<file path="config.mk">
export PLATFORM = asap7
export DESIGN_NAME = fb_write_arbiter
export DESIGN_NICKNAME = d
export VERILOG_FILES = /design/src/rtl/fb_write_arbiter.sv
export SDC_FILE = /design/constraint.sdc
export NUM_CORES = 1
export LEC_CHECK = 0
export ABC_AREA = 1
export BUFFER_PORTS_ARGS = -buffer_cell BUFx2_ASAP7_75t_R
export CAP_MARGIN = 10
export CORE_ASPECT_RATIO = 1.2
export CORE_MARGIN = 2
export CORE_UTILIZATION = 35
export CORNER = TC
export CTS_CLUSTER_DIAMETER = 5
export DETAILED_ROUTE_END_ITERATION = 8
export PLACE_DENSITY = 0.71
export SLEW_MARGIN = 15
export SYNTH_ARGS = -nofsm -noshare
export SYNTH_HDL_FRONTEND = slang
export SYNTH_SLANG_ARGS = --single-unit
export TNS_END_PERCENT = 30
</file>
<file path="constraint.sdc">
# times in ps, capacitances in fF
create_clock -name clk_in -period 344 [get_ports clk_in]
set_clock_uncertainty 20 [all_clocks]
set_input_delay 68.8 -clock clk_in [delete_from_list [all_inputs] [get_ports clk_in]]
set_output_delay 68.8 -clock clk_in [all_outputs]
set_load 3 [all_outputs]
</file>
<file path="src/rtl/fb_write_arbiter.sv">
// Two-requester framebuffer write arbiter with locked bursts and a registered RAM write port.
// Define FB_ARB_ROUND_ROBIN_EN to break IDLE ties by round robin; otherwise requester 0 wins ties.
module fb_write_arbiter #(
  parameter int ADDR_W    = 11,
  parameter int DATA_W    = 16,
  parameter int MAX_BURST = 64
) (
  input  logic              clk_in,
  input  logic              reset,
  input  logic              req0_valid,
  input  logic              req1_valid,
  input  logic              req0_lock,
  input  logic              req1_lock,
  input  logic [ADDR_W-1:0] req0_addr,
  input  logic [ADDR_W-1:0] req1_addr,
  input  logic [DATA_W-1:0] req0_data,
  input  logic [DATA_W-1:0] req1_data,
  output logic              req0_ready,
  output logic              req1_ready,
  output logic [ADDR_W-1:0] ram_address,
  output logic [DATA_W-1:0] ram_data_out,
  output logic              ram_write_enable,
  output logic              ram_clk_enable,
  output logic              grant_id,
  output logic              busy,
  output logic [1:0]        o_dbg_state
);

  // Handshake: a beat transfers in any cycle where reqx_valid and reqx_ready are both high;
  // valid must not depend on ready, ready may depend on valid (only in IDLE).

  typedef enum logic [1:0] {
    IDLE = 2'd0,
    OWN0 = 2'd1,
    OWN1 = 2'd2
  } state_t;

  localparam logic [7:0] MAX_B = 8'(MAX_BURST);

  state_t            r_state;
  logic [7:0]        r_burst_cnt;
  logic              r_last_grant;
  logic              r_we;
  logic [ADDR_W-1:0] r_addr;
  logic [DATA_W-1:0] r_data;

  logic              w_sel;
  logic              w_acc0;
  logic              w_acc1;
  logic [7:0]        w_cnt_inc;

  always_comb begin
    w_sel = 1'b0;
    if (req0_valid && req1_valid) begin
`ifdef FB_ARB_ROUND_ROBIN_EN
      w_sel = ~r_last_grant;
`else
      w_sel = 1'b0;
`endif
    end else if (req1_valid) begin
      w_sel = 1'b1;
    end
  end

  // Readies are forced low during reset so no beat is taken in that cycle.
  always_comb begin
    req0_ready = 1'b0;
    req1_ready = 1'b0;
    if (!reset) begin
      case (r_state)
        IDLE: begin
          req0_ready = req0_valid && !w_sel;
          req1_ready = req1_valid && w_sel;
        end
        OWN0:    req0_ready = 1'b1;
        OWN1:    req1_ready = 1'b1;
        default: ;
      endcase
    end
  end

  assign w_acc0    = req0_valid && req0_ready;
  assign w_acc1    = req1_valid && req1_ready;
  assign w_cnt_inc = r_burst_cnt + 8'd1;

  always_ff @(posedge clk_in) begin
    if (reset) begin
      r_state      <= IDLE;
      r_burst_cnt  <= 8'd0;
      r_last_grant <= 1'b1;
      r_we         <= 1'b0;
      r_addr       <= '0;
      r_data       <= '0;
    end else begin
      r_we <= w_acc0 || w_acc1;
      if (w_acc0) begin
        r_addr       <= req0_addr;
        r_data       <= req0_data;
        r_last_grant <= 1'b0;
      end else if (w_acc1) begin
        r_addr       <= req1_addr;
        r_data       <= req1_data;
        r_last_grant <= 1'b1;
      end

      case (r_state)
        IDLE: begin
          if (w_acc0 && req0_lock) begin
            r_state     <= OWN0;
            r_burst_cnt <= 8'd1;
          end else if (w_acc1 && req1_lock) begin
            r_state     <= OWN1;
            r_burst_cnt <= 8'd1;
          end
        end
        OWN0: begin
          if (w_acc0) r_burst_cnt <= w_cnt_inc;
          // Dropping lock releases ownership even if this cycle's beat is still written.
          if (!req0_lock || (w_acc0 && (w_cnt_inc == MAX_B))) r_state <= IDLE;
        end
        OWN1: begin
          if (w_acc1) r_burst_cnt <= w_cnt_inc;
          if (!req1_lock || (w_acc1 && (w_cnt_inc == MAX_B))) r_state <= IDLE;
        end
        default: r_state <= IDLE;
      endcase
    end
  end

  assign ram_address      = r_addr;
  assign ram_data_out     = r_data;
  assign ram_write_enable = r_we;
  assign ram_clk_enable   = r_we;
  assign grant_id         = r_last_grant;
  assign busy             = (r_state != IDLE) || r_we;
  assign o_dbg_state      = r_state;

endmodule

</file>
==> metrics.md, run 1 <==
| Metric | Value |
|---|---|
| M3 wire length | `397 um` |
| Simple-gate share of the synthesized area | `approximately a fifth` |
| Wl on M2 | `294 um` |
| Cell taking the most area after synthesis | `DFFHQNx1` |
| CP Data Arrival Time | `239 ps` |
| Commonest non-fill, non-tap cell in the layout | `BUFx2` |
| Clk Latency, worst-skew pair | `56 ps` |
| IO Port Bufs | `94` |
| Cts bufs inserted | `5` |
| Yosys warns | `1` |
| Combinational power share | `31.5%` |
| PwrDens | `8540 nW/um^2` |
| Postcts setup bufs | `0` |
| Post-synthesis sequential area ratio | `30.9%` |
| Post-synth top area share | `30.9%` |
| WL final | `857 um` |
| Tcrit/Tclk final | `a little over nine tenths` |
| Tot GR Track Use | `5.16%` |
| WHS Endpoint | `grant_id` |
| Ant. Diodes | `0` |
| Core area | `103 um^2` |
| Worst Path Max Fanout | `6` |
| Fmax | `between 3 and 4 GHz` |
| Fin cells | `500` |
| R2r setup slk | `around 26 ps` |
| Most frequent cells in the layout | `BUFx2, INVx1, OA21x2` |
| Worst r2r dst | `ram_address[7]` |
| Drt drc | `0` |
| Drt first pass iters | `3` |
| Largest family of logic cells by synthesized area | `compound AO/OA/AOI/OAI gates` |
| Switching power | `0.000118 W` |
| Routed wire per std cell | `1.71 um` |
| CP Class | `reg2out` |
| Syn-to-layout area delta | `25.4%` |
| Initial DRC count | `85` |
| Share of layout cells above drive strength 1 | `between 40% and 50%` |
| Reg-to-Reg Start | `o_dbg_state[0]` |
| Compound-cell area share of the yosys netlist | `32.9%` |
| Fin crit period | `328 ps` |
| Mapped Cells | `approximately 330` |
| Hold path cells | `2` |
| Path depth of the worst reg2reg path | `6` |
| Max-slew violation count | `0` |
| Seq pwr share | `between 30 and 40%` |
| CTS Buffer Depth | `2` |
| Mapped Area | `36.9 um^2` |
| CTS Root Cell | `BUFx4` |
| Mean Syn Cell Area | `0.113 um^2` |
| Worst hold path type | `in2reg` |
| CTS H-tree lvls | `2` |
| Clock power frac | `29.4%` |
| # resized after CTS | `0` |
| Die Y | `roughly 15 um` |
| # clock sinks | `39` |
| DIE WIDTH | `13.4 um` |
| First-pass GRT wire length | `approximately 1.4 mm` |
| Main area contributors after synthesis | `DFFHQNx1, OA21x2, NOR2x1` |
| Initial Utilization | `a little over a third` |
| Yosys reg bits | `39` |
| # IOs | `95` |
| TritonCTS clock tree | `done` |
| Slew HR | `74.2%` |
| Largest net degree at the start of global routing | `32` |
| Post-synthesis adder-cell area fraction | `0%` |
| Critical path data required time | `between 200 and 300 ps` |
| RSZ-0062 raised after global routing | `false` |
| Vias per Instance | `5.69` |
| Endpoints failing setup | `0` |
| Status | `complete, no violations` |
| Post-DP HPWL | `721 um` |
| Routability congestion estimate | `between 0.5 and 0.6` |
| # Max-Cap Violations | `0` |
| Sw Ratio | `29.9%` |
| Distinct cell type count after synthesis | `29` |
| Vias in the first global route | `around 2800` |
| Hold Buf Count CTS | `0` |
| DIE AREA | `204 um^2` |
| M4 routed WL | `119 um` |
| CP startpoint kind | `register` |
| Peak supply drop | `2.62 mV` |
| Internal power | `0.000277 W` |
| Leak | `38.7 nW` |
| Post-detailed-route count of antenna-violating nets | `0` |
| Cell Rows | `41` |
| Clk slew on worst S/H paths | `25 ps` |
| Crit end category | `output port` |
| Final Hold Fails | `0` |
| Xor and xnor area share after synthesis | `1.31%` |
| Setup TNS | `0 ps` |
| DP Cell Count | `492` |
| Via count | `approximately 2800` |
| NumNets Final | `477` |
| Worst-Margin Slew | `82.5 ps` |
| Hold wc startpoint | `req1_valid` |
| Syn Nets | `386` |
| Remaining global-route overflow | `0` |
[critical path, stage by stage (launching register included)]
cell      delay (ps)
DFFHQNx2          78
INVx2             24
OR3x1             35
AOI21x1           16
BUFx2             28
[stage by stage]
step / instance area (um^2) / setup slack [ps] / total power (W) / hold WS (ps) / util (%)
after floorplan: 36.9 / 61.7 / 0.000256 / 52.9 / -
after global placement: 45.0 / 23.4 / 0.000285 / 47.7 / 43.7
after detailed placement: 45.0 / 16.6 / 0.000286 / 47.2 / 43.7
after CTS: 46.2 / 2.74 / 0.000399 / 22.6 / 44.9
after global routing: 46.2 / 9.30 / 0.000407 / 22.1 / 45.0
final: 46.2 / 16.3 / 0.000395 / 23.1 / 45.0
[cell type report]
type / count / area [um^2]
Fill cell: 575 / 56.6
Multi-Input combinational cell: 189 / 19.8
Sequential cell: 39 / 11.4
Timing Repair Buffer: 104 / 7.84
Inverter: 78 / 3.54
Tap cell: 82 / 2.39
Clock buffer: 8 / 1.22
[cells by family after synthesis]
| kind of cell | after synthesis |
|---|---|
| buf+inv | 98 |
| flops | 39 |
| xor+xnor | 3 |
| simple gates | 71 |
| compound gates | 115 |
[cell usage after synthesis]
library cell / n
INVx4: 2
NAND3x1: 9
AO211x2: 1
AND2x2: 4
BUFx12f: 1
OAI21x1: 11
INVx1: 73
BUFx6f: 5
DFFHQNx1: 39
XOR2x2: 2
AND3x1: 4
AO21x1: 29
AOI21x1: 14
BUFx3: 4
INVx2: 3
NOR3x1: 2
NAND2x1: 8
AND5x1: 1
OA21x2: 56
AO221x1: 1
BUFx2: 9
OR3x1: 3
AO31x2: 1
NAND2x2: 2
NOR2x2: 1
BUFx4f: 1
AOI211x1: 2
NOR2x1: 37
XNOR2x2: 1
[metal layers]
metal | vias to the layer above | GRT usage [%]
M3 | 185 | 10.3
M4 | 56 | 3.72
M1 | 1203 | -
M7 | - | 0
M5 | 2 | 1.80
M6 | 0 | 0
M2 | 1400 | 9.49
[registers in the layout (all words and copies together), names as in the netlist]
name,count
ram_clk_enable,1
r_burst_cnt,8
ram_data_out,16
grant_id,1
o_dbg_state,2
ram_address,11
[how the worst max path moves through the flow]
stage / startpoint / to
final: o_dbg_state[0] / req1_ready
after global routing: o_dbg_state[0] / req1_ready
after CTS: o_dbg_state[0] / req1_ready
after detailed placement: reset / r_burst_cnt[7]
after global placement: reset / ram_address[4]
after floorplan: o_dbg_state[1] / ram_data_out[11]
[power by group through the flow]
stage          Combinational [W]  Sequential, W  Clock [W]
2_1_floorplan          0.0000968       0.000159          0
3_3_place_gp            0.000125       0.000160          0
3_5_place_dp            0.000126       0.000160          0
4_1_cts                 0.000126       0.000155   0.000118
5_1_grt                 0.000131       0.000155   0.000121
6_report                0.000124       0.000155   0.000116
No activity file was read; power rests on OpenSTA's default activity.
==> run 2, diff against run 1 <==
--- a/config.mk
+++ b/config.mk
@@ -5,7 +5,6 @@
 export SDC_FILE = /design/constraint.sdc
 export NUM_CORES = 1
 export LEC_CHECK = 0
-export ABC_AREA = 1
 export BUFFER_PORTS_ARGS = -buffer_cell BUFx2_ASAP7_75t_R
 export CAP_MARGIN = 10
 export CORE_ASPECT_RATIO = 1.2
@@ -14,7 +13,7 @@
 export CORNER = TC
 export CTS_CLUSTER_DIAMETER = 5
 export DETAILED_ROUTE_END_ITERATION = 8
-export PLACE_DENSITY = 0.71
+export PLACE_DENSITY = 0.72
 export SLEW_MARGIN = 15
 export SYNTH_ARGS = -nofsm -noshare
 export SYNTH_HDL_FRONTEND = slang
==> run 2 against run 1 <==
  * Hold slack got worse by 4.1 ps
  * Sequential share of layout area up 4.4 points
  * Via count decreased by 7.3%
==> metrics.md, run 2 <==
| Metric | Value |
|---|---|
| Slew HR | `75.4%` |
| Hold Buf Count CTS | `0` |
| Hold path cells | `2` |
| Path depth of the worst reg2reg path | `5` |
| Core area | `85.2 um^2` |
| Yosys warns | `1` |
| Synth async-reset ratio | `0%` |
| TritonCTS clock tree | `done` |
| # clock sinks | `39` |
| CTS Buffer Depth | `2` |
| Via count | `2639` |
| Area of the multi-input gates | `15.5 um^2` |
| Min Hold Slack | `between 15 and 20 ps` |
| RSZ-0062 raised after global routing | `false` |
| Routability congestion estimate | `0.535` |
| Vias in the first global route | `2539` |
| CP startpoint kind | `register` |
| Crit end category | `output port` |
| Dpl ws | `between 15 and 20 ps` |
| Endpoints failing setup | `0` |
| Fillers | `~480` |
| Leak | `32.0 nW` |
| Die Y | `roughly 14 um` |
| Clk slew on worst S/H paths | `40 ps` |
| Post-synth top area share | `between 30% and 40%` |
| Post-detailed-route count of antenna-violating nets | `0` |
| Worst Path Max Fanout | `10` |
| Mapped Cells | `242` |
| DIE AREA | `181 um^2` |
| DIE WIDTH | `12.6 um` |
| PwrDens | `11100 nW/um^2` |
| Syn Nets | `302` |
| Post-DP HPWL | `636 um` |
| # Max-Cap Violations | `0` |
| Peak supply drop | `3.13 mV` |
| Max-slew violation count | `0` |
| Initial Utilization | `36.6%` |
| Commonest non-fill, non-tap cell in the layout | `BUFx2` |
| # IOs | `95` |
| CP Data Arrival Time | `approximately 240 ps` |
| Drt first pass iters | `4` |
| Drt drc | `0` |
| Fin crit period | `327 ps` |
| CTS Root Cell | `BUFx2` |
| Reg area | `between 10 and 15 um^2` |
| Cell taking the most area after synthesis | `DFFHQNx1` |
| Largest net degree at the start of global routing | `between 40 and 50` |
| Share of layout cells above drive strength 1 | `49.2%` |
| Cell Rows | `37` |
| Main area contributors after synthesis | `DFFHQNx1, AO221x1, OA211x2` |
| CP Class | `reg2out` |
| Wl on M2 | `around 320 um` |
| Largest register FFs | `16` |
| Syn-to-layout area delta | `25.5%` |
| IO Port Bufs | `94` |
| Worst-Margin Slew | `78.7 ps` |
| Top sig layer | `M5` |
| Final Hold Fails | `0` |
| Remaining global-route overflow | `0` |
| Mean Syn Cell Area | `0.129 um^2` |
| Setup TNS | `0 ps` |
| Count leader, synth | `DFFHQNx1` |
| CTS H-tree lvls | `2` |
| Most frequent cells in the layout | `BUFx2, DFFHQNx1, INVx1` |
| Cts bufs inserted | `5` |
| Postcts setup bufs | `0` |
| Mapped Area | `~31 um^2` |
| Main synth FF type | `DFFHQNx1` |
| Final WS setup | `16.7 ps` |
| Fmax | `between 3 and 4 GHz` |
| Initial DRC count | `129` |
| M3 wire length | `354 um` |
| WL final | `833 um` |
| Ant. Diodes | `0` |
| First-pass GRT wire length | `1.29 mm` |
| Clk Latency, worst-skew pair | `54 ps` |
| NumNets Final | `390` |
| Distinct cell type count after synthesis | `29` |
| Worst hold path type | `in2reg` |
| Routed wire per std cell | `2.06 um` |
| Tot GR Track Use | `approximately 5.4%` |
| M4 routed WL | `a little under 80 um` |
| Status | `complete, no violations` |
| Critical path data required time | `~260 ps` |
| Vias per Instance | `6.52` |
| Commonest cells in the netlist | `DFFHQNx1, INVx1, OA211x2` |
| Post-synthesis sequential area ratio | `36.4%` |
| Tcrit/Tclk final | `95.1%` |
| # resized after CTS | `0` |
| Yosys reg bits | `39` |
==> run 2: final cells by class <==
| class | count | share of cell area, % |
|---|---|---|
| timing repair buffer | 103 | 19.8 |
| tap | 74 | 5.51 |
| sequential | 39 | 29.0 |
| clock buffer | 6 | 1.12 |
| inverter | 40 | 4.61 |
| clock inverter | 2 | 0.372 |
| multi-input combinational | 141 | 39.6 |
==> run 2: worst max-delay path, stage by stage (launching register included) <==
cell and delay, ps:
DFFHQNx1 63, BUFx3 32, INVx1 19, AO21x1 19
AND3x1 25, BUFx2 24
==> run 2: layer usage <==
layer,vias to the layer above,GRT usage [%]
M1,1038,-
M2,1326,11.4
M5,0,3.37
M7,-,0
M4,61,2.31
M6,0,0
M3,214,9.50
==> run 2: kinds of logic after synthesis <==
family / share of synthesized area [%]
AO/OA/AOI/OAI: 31.1
flip-flops: 36.4
AND/OR/NAND/NOR: 18.6
buffers and inverters: 13.9
==> run 2: per-stage QoR <==
stage          util, %  area [um^2]  instances  power, W
5_1_grt           46.0         39.2        405  0.000452
2_1_floorplan        -         31.2        242  0.000336
4_1_cts           46.0         39.2        405  0.000438
6_report          46.0         39.2        405  0.000434
3_5_place_dp      45.3         38.6        397  0.000375
3_3_place_gp      45.3         38.6        397  0.000374
==> run 2: final timing paths <==
path / to / slack [ps] / from
worst max-delay path: req1_ready / 17 / o_dbg_state[1]
worst min-delay path: ram_data_out[4] / 19 / req0_data[4]
worst max register to register: ram_data_out[0] / 47 / o_dbg_state[0]
worst min register to register: r_burst_cnt[4] / 47 / r_burst_cnt[4]
==> run 2: power breakdown <==
group	switching, W	internal (W)
Sequential	0.0000150	0.000164
Clock	0.0000460	0.0000201
Combinational	0.0000983	0.0000911
Total	0.000159	0.000275
==> run 3, diff against run 2 <==
--- a/config.mk
+++ b/config.mk
@@ -8,12 +8,13 @@
 export BUFFER_PORTS_ARGS = -buffer_cell BUFx2_ASAP7_75t_R
 export CAP_MARGIN = 10
 export CORE_ASPECT_RATIO = 1.2
-export CORE_MARGIN = 2
+export CORE_MARGIN = 1.5
 export CORE_UTILIZATION = 35
 export CORNER = TC
 export CTS_CLUSTER_DIAMETER = 5
 export DETAILED_ROUTE_END_ITERATION = 8
 export PLACE_DENSITY = 0.72
+export RECOVER_POWER = 100
 export SLEW_MARGIN = 15
 export SYNTH_ARGS = -nofsm -noshare
 export SYNTH_HDL_FRONTEND = slang
==> run 3 against run 2 <==
  * Wire length fell by 5.2%
  * Hold slack lost 0.71 ps
  * Core utilization decreased by 0.10 points
  * First-iteration DRC count fell by 25%
  * Count of clock-buffer cells in the layout did not move
  * Sequential cell count did not move
  * Largest power group unchanged
==> metrics.md, run 3 (synthesis gave the netlist of run 2 again) <==
| Metric | Value |
|---|---|
| M3 wire length | `355 um` |
| Reg-to-Reg Start | `o_dbg_state[0]` |
| Critical path, cell by cell | `BUFx3, INVx1, AO21x1, AND3x1, BUFx2` |
| M4 routed WL | `a little over 100 um` |
| Crit path max-delay family | `buffers and inverters` |
| Share of layout cells above drive strength 1 | `48.5%` |
| DIE AREA | `155 um^2` |
| # resized after CTS | `0` |
| Routed wire per std cell | `1.96 um` |
| Highest-delay cell along the critical path | `DFFHQNx1` |
| Hold wc startpoint | `req0_data[1]` |
| Slew HR | `72.4%` |
| RSZ-0062 raised after global routing | `false` |
| Ant. Diodes | `0` |
| Tot GR Track Use | `5.98%` |
| Crit path from | `o_dbg_state[1]` |
| First-pass GRT wire length | `1.23 mm` |
| Cts bufs inserted | `5` |
| Peak supply drop | `~3.6 mV` |
| Initial DRC count | `97` |
| Die Y | `13.3 um` |
| Commonest non-fill, non-tap cell in the layout | `BUFx2` |
| Core area | `85.8 um^2` |
| Postcts setup bufs | `0` |
| Worst-Margin Slew | `88.4 ps` |
| Vias per Instance | `~6.5` |
| Post-detailed-route count of antenna-violating nets | `0` |
| CTS Buffer Depth | `2` |
| Critical path data required time | `approximately 260 ps` |
| Drt drc | `0` |
| Worst hold path type | `in2reg` |
| Post-DP HPWL | `between 500 and 600 um` |
| Max-slew violation count | `0` |
| Initial Utilization | `36.4%` |
| Hold Buf Count CTS | `0` |
| Clk Latency, worst-skew pair | `55 ps` |
| CP bufs+invs | `3` |
| Largest register FFs | `16` |
| Syn-to-layout area delta | `26.0%` |
| Drt first pass iters | `4` |
| Max incr delay on CP | `63 ps` |
| Overall power after layout | `0.000458 W` |
| # Max-Cap Violations | `0` |
| DIE WIDTH | `between 10 and 15 um` |
| Largest net degree at the start of global routing | `48` |
| Leak | `32.2 nW` |
| CTS H-tree lvls | `2` |
| CTS Root Cell | `BUFx2` |
| Setup TNS | `0 ps` |
| Routability congestion estimate | `0.518` |
| Fmax | `3.06 GHz` |
| Cell Rows | `37` |
| CP Class | `reg2out` |
| Final WS setup | `17.1 ps` |
| Clk slew on worst S/H paths | `40 ps` |
| # clock sinks | `39` |
| WL final | `790 um` |
| Remaining global-route overflow | `0` |
| CP Data Arrival Time | `238 ps` |
| Endpoints failing setup | `0` |
| IO Port Bufs | `94` |
| PwrDens | `11600 nW/um^2` |
| Via count | `2618` |
| Status | `complete, no violations` |
| Final Hold Fails | `0` |
| CP startpoint kind | `register` |
| Dpl ws | `19.6 ps` |
| Most frequent cells in the layout | `BUFx2, INVx1, DFFHQNx1` |
| NumNets Final | `389` |
| Wl on M2 | `280 um` |
| Fin crit period | `327 ps` |
| Crit end category | `output port` |
| TritonCTS clock tree | `done` |
| Vias in the first global route | `around 2500` |
| # IOs | `95` |
| Worst Path Max Fanout | `10` |
| Tcrit/Tclk final | `between 90 and 100%` |
run 3: per-stage QoR:
step,hold slack [ps],std cells,instance area (um^2),utilization [%]
after floorplan,45.6,242,31.2,-
after global placement,49.0,396,38.5,44.8
after detailed placement,47.6,396,38.5,44.8
after CTS,17.0,404,39.4,45.9
after global routing,13.7,404,39.4,45.9
final,18.2,404,39.4,45.9
run 3: routing by layer:
metal | part of all wire (%) | track usage [%]
M2 | 35 | 13.0
M3 | 45 | 11.1
M4 | 13 | 2.78
M5 | 6.6 | 2.57
M6 | 0 | 0
M7 | 0 | 0
run 3: layout make-up:
type / count / area (um^2)
Multi-Input combinational cell: 141 / 15.5
Tap cell: 74 / 2.16
Clock inverter: 2 / 0.146
Inverter: 40 / 1.79
Fill cell: 475 / 46.4
Sequential cell: 39 / 11.4
Clock buffer: 6 / 0.802
Timing Repair Buffer: 102 / 7.58
run 3: worst paths after layout:
kind,to,slack [ps],depth (start not counted)
setup / recovery,req1_ready,17,5
hold / removal,ram_data_out[1],18,2
setup reg to reg,r_burst_cnt[2],43,6
hold reg to reg,r_burst_cnt[4],46,2
run 3: report_power, final:
group | switching (W) | internal (W) | total, W
Sequential | 0.0000155 | 0.000164 | 0.000179
Clock | 0.0000480 | 0.0000460 | 0.0000940
Combinational | 0.0000964 | 0.0000887 | 0.000185
